==> src/rtl/alu_uart_interface.sv <==
// ============================================================================
// Module   : alu_uart_interface
// Brief    : Collects A/B/opcode bytes from UART RX, runs the ALU, sends result
// Revision : 1.0 - initial release
// ============================================================================
`default_nettype none

module alu_uart_interface #(
  parameter int NB_DATA    = 8,
  parameter int NB_OP      = 6,
  parameter int NB_TIMEOUT = 24,
  parameter int TIMEOUT    = 1000000
) (
  input  logic               i_clk,
  input  logic               i_rst_n,
  input  logic [NB_DATA-1:0] i_rx_data,
  input  logic               i_rx_done,
  input  logic [NB_DATA-1:0] i_alu_result,
  input  logic               i_tx_done,
  output logic [NB_DATA-1:0] o_data_a,
  output logic [NB_DATA-1:0] o_data_b,
  output logic [NB_OP-1:0]   o_operation,
  output logic [NB_DATA-1:0] o_tx_data,
  output logic               o_tx_start,
  output logic               o_busy,
  output logic               o_timeout
);

  localparam logic [NB_TIMEOUT-1:0] c_timeout_last = NB_TIMEOUT'(TIMEOUT - 1);

  typedef enum logic [2:0] {
    ST_IDLE    = 3'd0,
    ST_WAIT_B  = 3'd1,
    ST_WAIT_OP = 3'd2,
    ST_EXEC    = 3'd3,
    ST_WAIT_TX = 3'd4
  } state_t;

  state_t                r_state;
  state_t                w_next_state;
  logic [NB_TIMEOUT-1:0] r_cnt;
  logic [NB_DATA-1:0]    r_data_a;
  logic [NB_DATA-1:0]    r_data_b;
  logic [NB_OP-1:0]      r_operation;
  logic [NB_DATA-1:0]    r_tx_data;
  logic                  r_tx_start;
  logic                  r_timeout;
  logic                  w_waiting;
  logic                  w_expire;

  // A byte arriving on the expiring cycle wins over the timeout.
  assign w_waiting = (r_state == ST_WAIT_B) || (r_state == ST_WAIT_OP);
  assign w_expire  = w_waiting && !i_rx_done && (r_cnt == c_timeout_last);

  always_ff @(posedge i_clk or negedge i_rst_n) begin
    if (!i_rst_n) begin
      r_state <= ST_IDLE;
    end else begin
      r_state <= w_next_state;
    end
  end

  always_comb begin
    w_next_state = r_state;
    case (r_state)
      ST_IDLE: begin
        if (i_rx_done) w_next_state = ST_WAIT_B;
      end
      ST_WAIT_B: begin
        if (i_rx_done)     w_next_state = ST_WAIT_OP;
        else if (w_expire) w_next_state = ST_IDLE;
      end
      ST_WAIT_OP: begin
        if (i_rx_done)     w_next_state = ST_EXEC;
        else if (w_expire) w_next_state = ST_IDLE;
      end
      ST_EXEC: begin
        w_next_state = ST_WAIT_TX;
      end
      ST_WAIT_TX: begin
        if (i_tx_done) w_next_state = ST_IDLE;
      end
      default: begin
        w_next_state = ST_IDLE;
      end
    endcase
  end

  // Counter only advances while a partial frame is pending; any exit or entry clears it.
  always_ff @(posedge i_clk or negedge i_rst_n) begin
    if (!i_rst_n) begin
      r_cnt <= '0;
    end else if (w_waiting && !i_rx_done && (r_cnt != c_timeout_last)) begin
      r_cnt <= r_cnt + NB_TIMEOUT'(1);
    end else begin
      r_cnt <= '0;
    end
  end

  always_ff @(posedge i_clk or negedge i_rst_n) begin
    if (!i_rst_n) begin
      r_data_a    <= '0;
      r_data_b    <= '0;
      r_operation <= '0;
      r_tx_data   <= '0;
      r_tx_start  <= 1'b0;
      r_timeout   <= 1'b0;
    end else begin
      if ((r_state == ST_IDLE) && i_rx_done)    r_data_a    <= i_rx_data;
      if ((r_state == ST_WAIT_B) && i_rx_done)  r_data_b    <= i_rx_data;
      if ((r_state == ST_WAIT_OP) && i_rx_done) r_operation <= i_rx_data[NB_OP-1:0];
      if (r_state == ST_EXEC)                   r_tx_data   <= i_alu_result;
      r_tx_start <= (r_state == ST_EXEC);
      r_timeout  <= w_expire;
    end
  end

  generate
    if (NB_OP < NB_DATA) begin : g_unused_bits
      logic w_unused_rx_bits;
      assign w_unused_rx_bits = ^i_rx_data[NB_DATA-1:NB_OP];
    end
  endgenerate

  assign o_data_a    = r_data_a;
  assign o_data_b    = r_data_b;
  assign o_operation = r_operation;
  assign o_tx_data   = r_tx_data;
  assign o_tx_start  = r_tx_start;
  assign o_timeout   = r_timeout;
  assign o_busy      = (r_state != ST_IDLE);

endmodule

`default_nettype wire
==> config.mk <==
export PLATFORM = ihp-sg13g2
export DESIGN_NAME = alu_uart_interface
export DESIGN_NICKNAME = d
export VERILOG_FILES = /design/src/rtl/alu_uart_interface.sv
export SDC_FILE = /design/constraint.sdc
export NUM_CORES = 1
export LEC_CHECK = 0
export ABC_AREA = 1
export BUFFER_PORTS_ARGS = -buffer_cell sg13g2_buf_2
export CAP_MARGIN = 20
export CORE_MARGIN = 18
export CORE_UTILIZATION = 49
export CTS_CLUSTER_DIAMETER = 100
export DETAILED_ROUTE_END_ITERATION = 16
export GPL_ROUTABILITY_DRIVEN = 0
export GPL_TIMING_DRIVEN = 0
export PLACE_DENSITY = 0.76
export SLEW_MARGIN = 15
export SYNTH_ARGS = -nofsm -noshare
export SYNTH_HDL_FRONTEND = slang
export SYNTH_SLANG_ARGS = --single-unit
==> constraint.sdc <==
create_clock -name i_clk -period 1.87 [get_ports i_clk]
set_clock_uncertainty 0.2 [all_clocks]
set_input_delay 0.187 -clock i_clk [delete_from_list [all_inputs] [get_ports i_clk]]
set_output_delay 0.187 -clock i_clk [all_outputs]
set_load 0.01 [all_outputs]
==> results of run 1 <==
## where the power goes
part	switching, mW	total (mW)	internal, mW
Clock	0.366	1.02	0.651
Sequential	0.119	2.31	2.19
Combinational	0.488	0.915	0.427
## final timing paths
path | from | endpoint | slack [ns]
setup / recovery | r_cnt[0] | r_cnt[1] | 0.005
hold / removal | o_data_a[2] | o_data_a[2] | 0.09
setup reg to reg | r_cnt[0] | r_cnt[1] | 0.005
hold reg to reg | o_data_a[2] | o_data_a[2] | 0.09
max in group asynchronous | i_rst_n | r_state[1] | 0.52
min in group asynchronous | i_rst_n | o_tx_data[7] | 0.38
## kinds of logic (layout without fill, tap and decap cells)
group / Yosys count / count (layout) / share of synthesized area (%)
mux: 8 / 8 / 3.204
compound gates: 28 / 28 / 5.687
buf+inv: 36 / 188 / 4.525
flops: 59 / 59 / 63.80
simple gates: 122 / 122 / 22.79
## worst max-delay path: cells and delay by family, from the launching register on
family	cells	cell delay, ns
buffers and inverters	18	1.23
DFF	1	0.19
and+or+nand+nor	2	0.12
## state kept, by name (all words and copies together) (netlist names)
name	count
o_data_a	8
o_data_b	8
o_operation	6
o_timeout	1
o_tx_data	8
o_tx_start	1
r_cnt	24
r_state	3
## cell usage in the layout (no fill, tap or decap), drive strengths merged
cell type / Yosys / routed
buf: 5 / 133
dfrbpq: 59 / 59
nand2: 40 / 40
inv: 31 / 36
nor2: 35 / 35
nor3: 28 / 28
o21ai: 24 / 24
dlygate4sd3: 0 / 19
mux2: 8 / 8
nand4: 4 / 4
nor2b: 4 / 4
a21oi: 3 / 3
nor4: 3 / 3
and2: 3 / 3
nand3: 2 / 2
nand2b: 2 / 2
a21o: 1 / 1
nand3b: 1 / 1
## stage by stage
| stage | instances | cell area, sq um | worst slack [ns] |
|---|---|---|---|
| after global routing | 405 | 6247 | -0.1517 |
| after CTS | 375 | 5948 | -0.01630 |
| after detailed placement | 320 | 5111 | -0.2487 |
| final | 405 | 6247 | 0.004504 |
| after floorplan | 253 | 4531 | 0.06799 |
| after global placement | 305 | 5002 | -0.1620 |
## what timing repair did
action                     CTS  global route
resized for setup            2            21
setup endpoints to repair    7            22
pin swaps                    9            12
hold endpoints to repair    39             0
setup buffers               14            32
hold buffers                19             0
## routing by layer
metal | up-vias | part of all wire, % | GRT usage, %
Metal1 | 1177 | - | -
Metal2 | 987 | 59 | 21.92
Metal3 | 35 | 38 | 9.804
Metal4 | 0 | 2.9 | 0.1904
Metal5 | - | 0 | 0
## area by class of cell
cell class                      instances  area [sq um]
Clock inverter                          5         27.22
Buffer                                  5         36.29
Clock buffer                           17         391.9
Fill cell                             399          2780
Multi-Input combinational cell        158          1499
Inverter                               31         170.6
Sequential cell                        59          2892
Timing Repair Buffer                  130          1230
==> results.json, run 1 <==
{
  "pin_count": 53,
  "wl_metal4_um": 272,
  "worst_hold_slack_ns": 0.08896,
  "clock-sinks": 59,
  "grt_max_degree": 17,
  "overflow": 0,
  "worstHoldPathType": "reg -> reg",
  "synth_most_common_cell": "dfrbpq_1",
  "total_power_mw": 4.242,
  "cpPeakStageDelay_ns": 0.19,
  "start_kind": "flop",
  "peakVddDrop_v": 0.007466,
  "synth_cells": 253,
  "syn_area_sq_um": 4531,
  "cts-root-buf": "buf_4",
  "synth_area_leaders": "dfrbpq_1, nand2_1, nor2_1",
  "crit_path_end_kind": "flop",
  "antenna_cells": 0,
  "grt_pass1_vias": 2196,
  "drive_above_1_share_pct": 24.69,
  "slew_headroom_pct": 89.89,
  "first_pass_iters": 4,
  "synth.distinct_cells": 21,
  "first_iter_violations": 183,
  "htree_levels": 4,
  "tns_ns": 0,
  "nWellTaps": 0,
  "period_needed_ns": 1.865,
  "numCtsBuffers": 17,
  "outcome": "complete, but fails checks",
  "vias_per_cell": 5.430,
  "initial_core_util_pct": 50.19,
  "wl_metal3_mm": 3.532,
  "drv_slew": 0,
  "syn_avg_cell_area_sq_um": 17.91,
  "worstPathMaxFanout": 2,
  "utilization_pct": 69.21,
  "worst_ep_required_time_ns": 1.87,
  "rsz0062_at_grt": "yes",
  "wl_mm": 9.328,
  "leakagePower_nw": 223.1,
  "core_area_sq_um": 9027,
  "fmax_mhz": 536.1,
  "clkSlewWorstSetupHoldPaths_ns": 0.03,
  "post-dp-hpwl_mm": 6.126,
  "synth_top_area_share_pct": 63.80,
  "ys_top_cells_by_count": "dfrbpq_1, nand2_1, nor2_1",
  "power_per_cell_area_nw_per_um2": 679.1,
  "ys.flop_type": "dfrbpq_1",
  "drt-metal2-wl_mm": 5.522,
  "violations": "fanout limit",
  "synth_largest_area_cell": "dfrbpq_1",
  "setup.worst_path.class": "reg -> reg",
  "fin_nets": 422,
  "postRouteAntennaNets": 0,
  "die-area_sq_um": 17460,
  "vias": 2199,
  "slowest_stage": "dfrbpq_2",
  "synthesis.nets": 273,
  "cts_max_path_buffers": 2,
  "grt.total_usage_pct": 7.564,
  "route.detailed.drc": 0,
  "tightest_slew_ns": 0.2535,
  "die_w_um": 132.2,
  "period_share_pct": 99.76,
  "cpMostUsedCell": "buf_1",
  "reg2reg_depth": 20,
  "wl_per_cell_um": 23.03,
  "finalHoldViolCount": 0,
  "seq_area_frac_synth_pct": 63.80,
  "cts_tree": "done",
  "ys_ff_latch": 59,
  "clkLatencyLatePin_ns": 0.33,
  "min_delay_path_depth": 2,
  "syn_to_final_growth_pct": 37.89,
  "ys_warn_count": 1,
  "fanout_violations": 1,
  "setup_viol": 0,
  "grt_pass1_wl_mm": 14.36,
  "antenna_found_initial": 0,
  "std_cell_rows": 25,
  "path_cells": "buf_1 > buf_1 > buf_1 > buf_1 > buf_1 > buf_1 > buf_1 > buf_1 > buf_1 > buf_1 > buf_1 > buf_1 > buf_1 > buf_1 > buf_1 > buf_1 > buf_1 > buf_2 > nor2_1 > nor3_2",
  "io_buffers": 52,
  "die_h_um": 132.2,
  "cp_data_arrival_time_ns": 1.86,
  "maxCapViolations": 0
}
(Power assumes the default switching activity.)
==> run 2, diff against run 1 <==
--- a/config.mk
+++ b/config.mk
@@ -15,6 +15,7 @@
 export GPL_ROUTABILITY_DRIVEN = 0
 export GPL_TIMING_DRIVEN = 0
 export PLACE_DENSITY = 0.76
+export RECOVER_POWER = 50
 export SLEW_MARGIN = 15
 export SYNTH_ARGS = -nofsm -noshare
 export SYNTH_HDL_FRONTEND = slang
==> run 2 against run 1 <==
The flow still finishes with violations (fanout limit). Power fell by 1.5%. Utilization shrank 0.66 points. Worst hold slack barely moved. Routed wire length hardly changed. Register-to-register slack about the same. Non-clock buffer count unchanged. Sequential share of layout area grew 0.45 points. Cell area fell by 0.96%. Clock power about the same. First-iteration DRC count is 7.1% lower. Global-route usage did not move. Worst setup slack about the same. Critical path type unchanged. Largest power group unchanged.
==> results.json, run 2 (same netlist as run 1, synthesis figures left out) <==
{
  "htree_levels": 4,
  "final-instance-count-excl-fill": 405,
  "cts_max_path_buffers": 2,
  "period_share_pct": 99.76,
  "clock-sinks": 59,
  "clkSlewWorstSetupHoldPaths_ns": 0.03,
  "die_h_um": 132.2,
  "antenna_found_initial": 0,
  "grt_pass1_wl_mm": 14.36,
  "slew_headroom_pct": 90.13,
  "critPathBufInv": 18,
  "power_per_cell_area_nw_per_um2": 675.4,
  "leakagePower_nw": 221.4,
  "numCtsBuffers": 17,
  "fmax_mhz": 536.0,
  "crit_path_end_kind": "flop",
  "postRouteAntennaNets": 0,
  "post-dp-hpwl_mm": 6.126,
  "slowest_stage": "dfrbpq_2",
  "crit_family": "buffers and inverters",
  "fanout_violations": 1,
  "largest_reg_flops": 24,
  "regMostFlops": "r_cnt",
  "fin_nets": 422,
  "path_cells": "buf_1 > buf_1 > buf_1 > buf_1 > buf_1 > buf_1 > buf_1 > buf_1 > buf_1 > buf_1 > buf_1 > buf_1 > buf_1 > buf_1 > buf_1 > buf_1 > buf_1 > buf_2 > nor2_1 > nor3_2",
  "syn_to_final_growth_pct": 36.56,
  "reg2reg_depth": 20,
  "fillerInstances": 424,
  "std_cell_rows": 25,
  "wl_per_cell_um": 23.01,
  "rsz0062_at_grt": "yes",
  "min_delay_path_depth": 2,
  "worst_slack_ns": 0.004431,
  "first_pass_iters": 4,
  "outcome": "complete, but fails checks",
  "overflow": 0,
  "setup.worst_path.class": "reg -> reg",
  "dp.cells": 320,
  "initial_core_util_pct": 50.19,
  "tightest_slew_ns": 0.2476,
  "vias_per_cell": 5.477,
  "start_kind": "flop",
  "io_buffers": 52,
  "worst_hold_slack_ns": 0.08914,
  "vias": 2218,
  "dp_slack_ns": -0.2487,
  "mostFrequentLayoutCells": "buf_1, dfrbpq_1, nand2_1",
  "wl_mm": 9.319,
  "worst_ep_required_time_ns": 1.87,
  "maxCapViolations": 0,
  "clkLatencyLatePin_ns": 0.33,
  "first_iter_violations": 170,
  "final_common_cell": "buf_1",
  "cp_data_arrival_time_ns": 1.87,
  "cts_tree": "done",
  "core_area_sq_um": 9027,
  "peakVddDrop_v": 0.006901,
  "violations": "fanout limit",
  "worstHoldPathType": "reg -> reg",
  "cpPeakStageDelay_ns": 0.19,
  "grt_pass1_vias": 2196,
  "period_needed_ns": 1.866,
  "antenna_cells": 0,
  "drv_slew": 0,
  "worstPathMaxFanout": 2,
  "cts-root-buf": "buf_4",
  "pin_count": 53,
  "grt.total_usage_pct": 7.564,
  "die-area_sq_um": 17460,
  "die_w_um": 132.2,
  "drive_above_1_share_pct": 16.54,
  "nWellTaps": 0,
  "grt_max_degree": 17,
  "ff_latch_area_sq_um": 2892,
  "route.detailed.drc": 0,
  "multi_input_area_sq_um": 1499,
  "cpMostUsedCell": "buf_1",
  "setup_viol": 0,
  "finalHoldViolCount": 0,
  "cp.depth": 20
}
-- run 2: power by group --
group          total [mW]  internal (mW)  switching [mW]
registers            2.30           2.19           0.113
logic               0.856          0.369           0.488
clock network        1.02          0.651           0.367
-- run 2: final timing paths --
kind / slack [ns] / end / start
min in group asynchronous: 0.39 / o_tx_data[7] / i_rst_n
min reg2reg: 0.09 / o_operation[1] / o_operation[1]
max: 0.004 / r_cnt[1] / r_cnt[0]
max in group asynchronous: 0.51 / o_tx_data[3] / i_rst_n
min: 0.09 / o_operation[1] / o_operation[1]
max reg2reg: 0.004 / r_cnt[1] / r_cnt[0]
-- run 2: final cells by class --
class / instances / area share (%)
buffer: 5 / 0.5865
clock buffer: 17 / 6.334
clock inverter: 5 / 0.4399
inverter: 31 / 2.757
multi-input combinational: 158 / 24.22
sequential: 59 / 46.74
timing repair buffer: 130 / 18.92
-- run 2: timing repair --
item | in CTS | in global routing
gates resized for setup | 2 | 21
setup buffers | 14 | 32
pin swaps | 9 | 12
hold buffers | 19 | 0
endpoints found under the hold margin | 39 | 0
endpoints found under the setup margin | 7 | 22
-- run 2: worst reg2reg max path: stages (launching register included) --
cell and delay (ns):
dfrbpq_2 0.19, buf_1 0.07, buf_1 0.07, buf_1 0.07, buf_1 0.06, buf_1 0.07
buf_1 0.08, buf_1 0.07, buf_1 0.06, buf_1 0.06, buf_1 0.07, buf_1 0.06
buf_1 0.06, buf_1 0.08, buf_1 0.07, buf_1 0.07, buf_1 0.07, buf_1 0.06
buf_2 0.08, nor2_1 0.04, nor3_2 0.08
-- run 2: per-layer routing --
layer,GRT usage [%],share of wire (%),routed length [um]
Metal5,0,0,0
Metal4,0.1904,3.4,317
Metal3,9.804,38,3565
Metal2,21.92,58,5436
-- run 2: through the flow --
step                setup TNS [ns]  instance area, sq um  util (%)  power [mW]
floorplan                        0                  4531         -       2.694
global placement           -0.4536                  5002     55.42       3.057
detailed placement         -0.7819                  5111     56.62       3.110
CTS                       -0.02082                  5948     65.89       4.167
global route               -0.8105                  6187     68.54       4.384
finish                           0                  6187     68.54       4.179
==> run 3, diff against run 2 <==
--- a/config.mk
+++ b/config.mk
@@ -16,6 +16,7 @@
 export GPL_TIMING_DRIVEN = 0
 export PLACE_DENSITY = 0.76
 export RECOVER_POWER = 50
+export SETUP_SLACK_MARGIN = 0.5
 export SLEW_MARGIN = 15
 export SYNTH_ARGS = -nofsm -noshare
 export SYNTH_HDL_FRONTEND = slang
==> run 3 against run 2 <==
The run still ends with fanout limit unresolved. Critical endpoint is now r_cnt[22]. Highest routed layer unchanged. Register-to-register slack better by 0.03 ns. Combinational power grew 7.8%. Largest power group unchanged. Non-clock buffer count shrank 11. Clock-buffer cell count grew 10. Worst hold slack got worse by 0.0014 ns. Worst setup slack improved by 0.025 ns. Critical path depth down 8.
==> results.json, run 3 (same netlist as run 1, synthesis figures left out) <==
{
  "min_delay_path_depth": 2,
  "clkSlewWorstSetupHoldPaths_ns": 0.03,
  "largest_reg_flops": 24,
  "cts_max_path_buffers": 2,
  "fanout_violations": 1,
  "setup.worst_path.class": "reg -> reg",
  "wl_metal3_mm": 3.572,
  "hold_path_end": "o_data_a[6]",
  "syn_to_final_growth_pct": 40.53,
  "pin_count": 53,
  "rsz0062_at_grt": "yes",
  "drive_above_1_share_pct": 26.24,
  "cp_data_arrival_time_ns": 1.85,
  "regMostFlops": "r_cnt",
  "die_w_um": 132.2,
  "final_common_cell": "buf_1",
  "clock-sinks": 59,
  "vias": 2174,
  "io_buffers": 52,
  "wl_mm": 9.660,
  "worst_hold_slack_ns": 0.08772,
  "period_share_pct": 98.41,
  "worstHoldPathType": "reg -> reg",
  "start_kind": "flop",
  "grt_pass1_wl_mm": 14.17,
  "multi_input_area_sq_um": 1573,
  "die-area_sq_um": 17460,
  "drv_slew": 0,
  "design_area_sq_um": 6367,
  "std_cell_rows": 25,
  "place_area_sq_um": 5144,
  "route.detailed.drc": 0,
  "htree_levels": 4,
  "vias_per_cell": 5.381,
  "worstPathMaxFanout": 5,
  "first_pass_iters": 4,
  "antenna_cells": 0,
  "grt_pass1_vias": 2204,
  "leakagePower_nw": 213.3,
  "grt_max_degree": 17,
  "wl_metal4_um": 202,
  "setup_viol": 0,
  "grt.total_usage_pct": 7.518,
  "outcome": "complete, but fails checks",
  "cts-root-buf": "buf_4",
  "cts_tree": "done",
  "total_power_mw": 4.333,
  "mostFrequentLayoutCells": "buf_1, dfrbpq_1, buf_2",
  "finalHoldViolCount": 0,
  "nWellTaps": 0,
  "r2r_slack_ns": 0.03,
  "first_iter_violations": 160,
  "period_needed_ns": 1.840,
  "violations": "fanout limit",
  "antenna_found_initial": 0,
  "initial_core_util_pct": 50.19,
  "die_h_um": 132.2,
  "post-dp-hpwl_mm": 6.143,
  "overflow": 0,
  "crit_path_end_kind": "flop",
  "worstReg2RegStart": "r_cnt[0]",
  "reg2reg_depth": 12,
  "fin_nets": 411,
  "power_per_cell_area_nw_per_um2": 680.6,
  "core_area_sq_um": 9027,
  "wl_per_cell_um": 23.91,
  "maxCapViolations": 0,
  "clkLatencyLatePin_ns": 0.33,
  "postRouteAntennaNets": 0,
  "tightest_slew_ns": 0.2422,
  "peakVddDrop_v": 0.006860,
  "fmax_mhz": 543.4,
  "min_from": "o_data_a[6]",
  "drt-metal2-wl_mm": 5.885,
  "numCtsBuffers": 17,
  "fillerInstances": 413,
  "r2r-end": "r_cnt[22]",
  "ff_latch_area_sq_um": 2894,
  "slew_headroom_pct": 90.34,
  "worst_ep_required_time_ns": 1.88
}
run 3: through the flow:
| step | TNS (ns) | std cells | utilization, % | setup WS, ns |
|---|---|---|---|---|
| CTS | -0.03521 | 392 | 68.78 | -0.02905 |
| global route | -0.9687 | 404 | 70.53 | -0.1689 |
| floorplan | 0 | 253 | - | 0.07684 |
| detailed placement | -0.7408 | 321 | 56.98 | -0.2334 |
| global placement | -0.4003 | 305 | 55.70 | -0.1461 |
| finish | 0 | 404 | 70.53 | 0.02964 |
run 3: final cells by class:
cell class	count	area share [%]
inverters	31	2.878
flip-flops and latches	59	45.45
plain buffers	5	1.083
repair buffers	119	18.15
multi-input cells	158	24.71
clock inverters	5	0.4275
clock buffers	27	7.296
run 3: routing by layer:
metal / vias up / global-route usage [%] / part of all wire [%]
Metal1: 1170 / - / -
Metal2: 970 / 21.21 / 61
Metal3: 34 / 10.25 / 37
Metal4: 0 / 0.08159 / 2.1
Metal5: - / 0 / 0
run 3: how the worst max path moves through the flow:
| stage | cells past startpoint | startpoint | endpoint |
|---|---|---|---|
| 6_report | 12 | r_cnt[0] | r_cnt[22] |
| 5_1_grt | 14 | r_cnt[1] | r_cnt[18] |
| 4_1_cts | 12 | r_cnt[1] | r_cnt[22] |
| 3_5_place_dp | 11 | r_cnt[0] | r_cnt[22] |
| 3_3_place_gp | 11 | r_cnt[0] | r_cnt[22] |
| 2_1_floorplan | 11 | r_cnt[0] | r_cnt[22] |
run 3: worst max-delay path: stages, from the launching register on:
cell and delay [ns]:
dfrbpq_2 0.19, nand2_2 0.07, nor3_2 0.09, nand4_1 0.10, buf_2 0.11, nor3_2 0.09, nand4_1 0.17, nor3_2 0.14
nand3_1 0.15, nor3_2 0.18, and2_1 0.15, nor2_2 0.04, nor2_2 0.04
run 3: timing repair:
item | 4_1_cts | 5_1_grt
endpoints found under the hold margin | 36 | 0
hold buffers | 19 | 0
setup buffers | 20 | 12
pin swaps | 10 | 12
gates resized for setup | 27 | 27
setup endpoints to repair | 30 | 44
run 3: where the power goes:
part | switching, mW | total, mW | internal, mW
Combinational | 0.494 | 0.923 | 0.429
Clock | 0.386 | 1.10 | 0.711
Sequential | 0.121 | 2.31 | 2.19
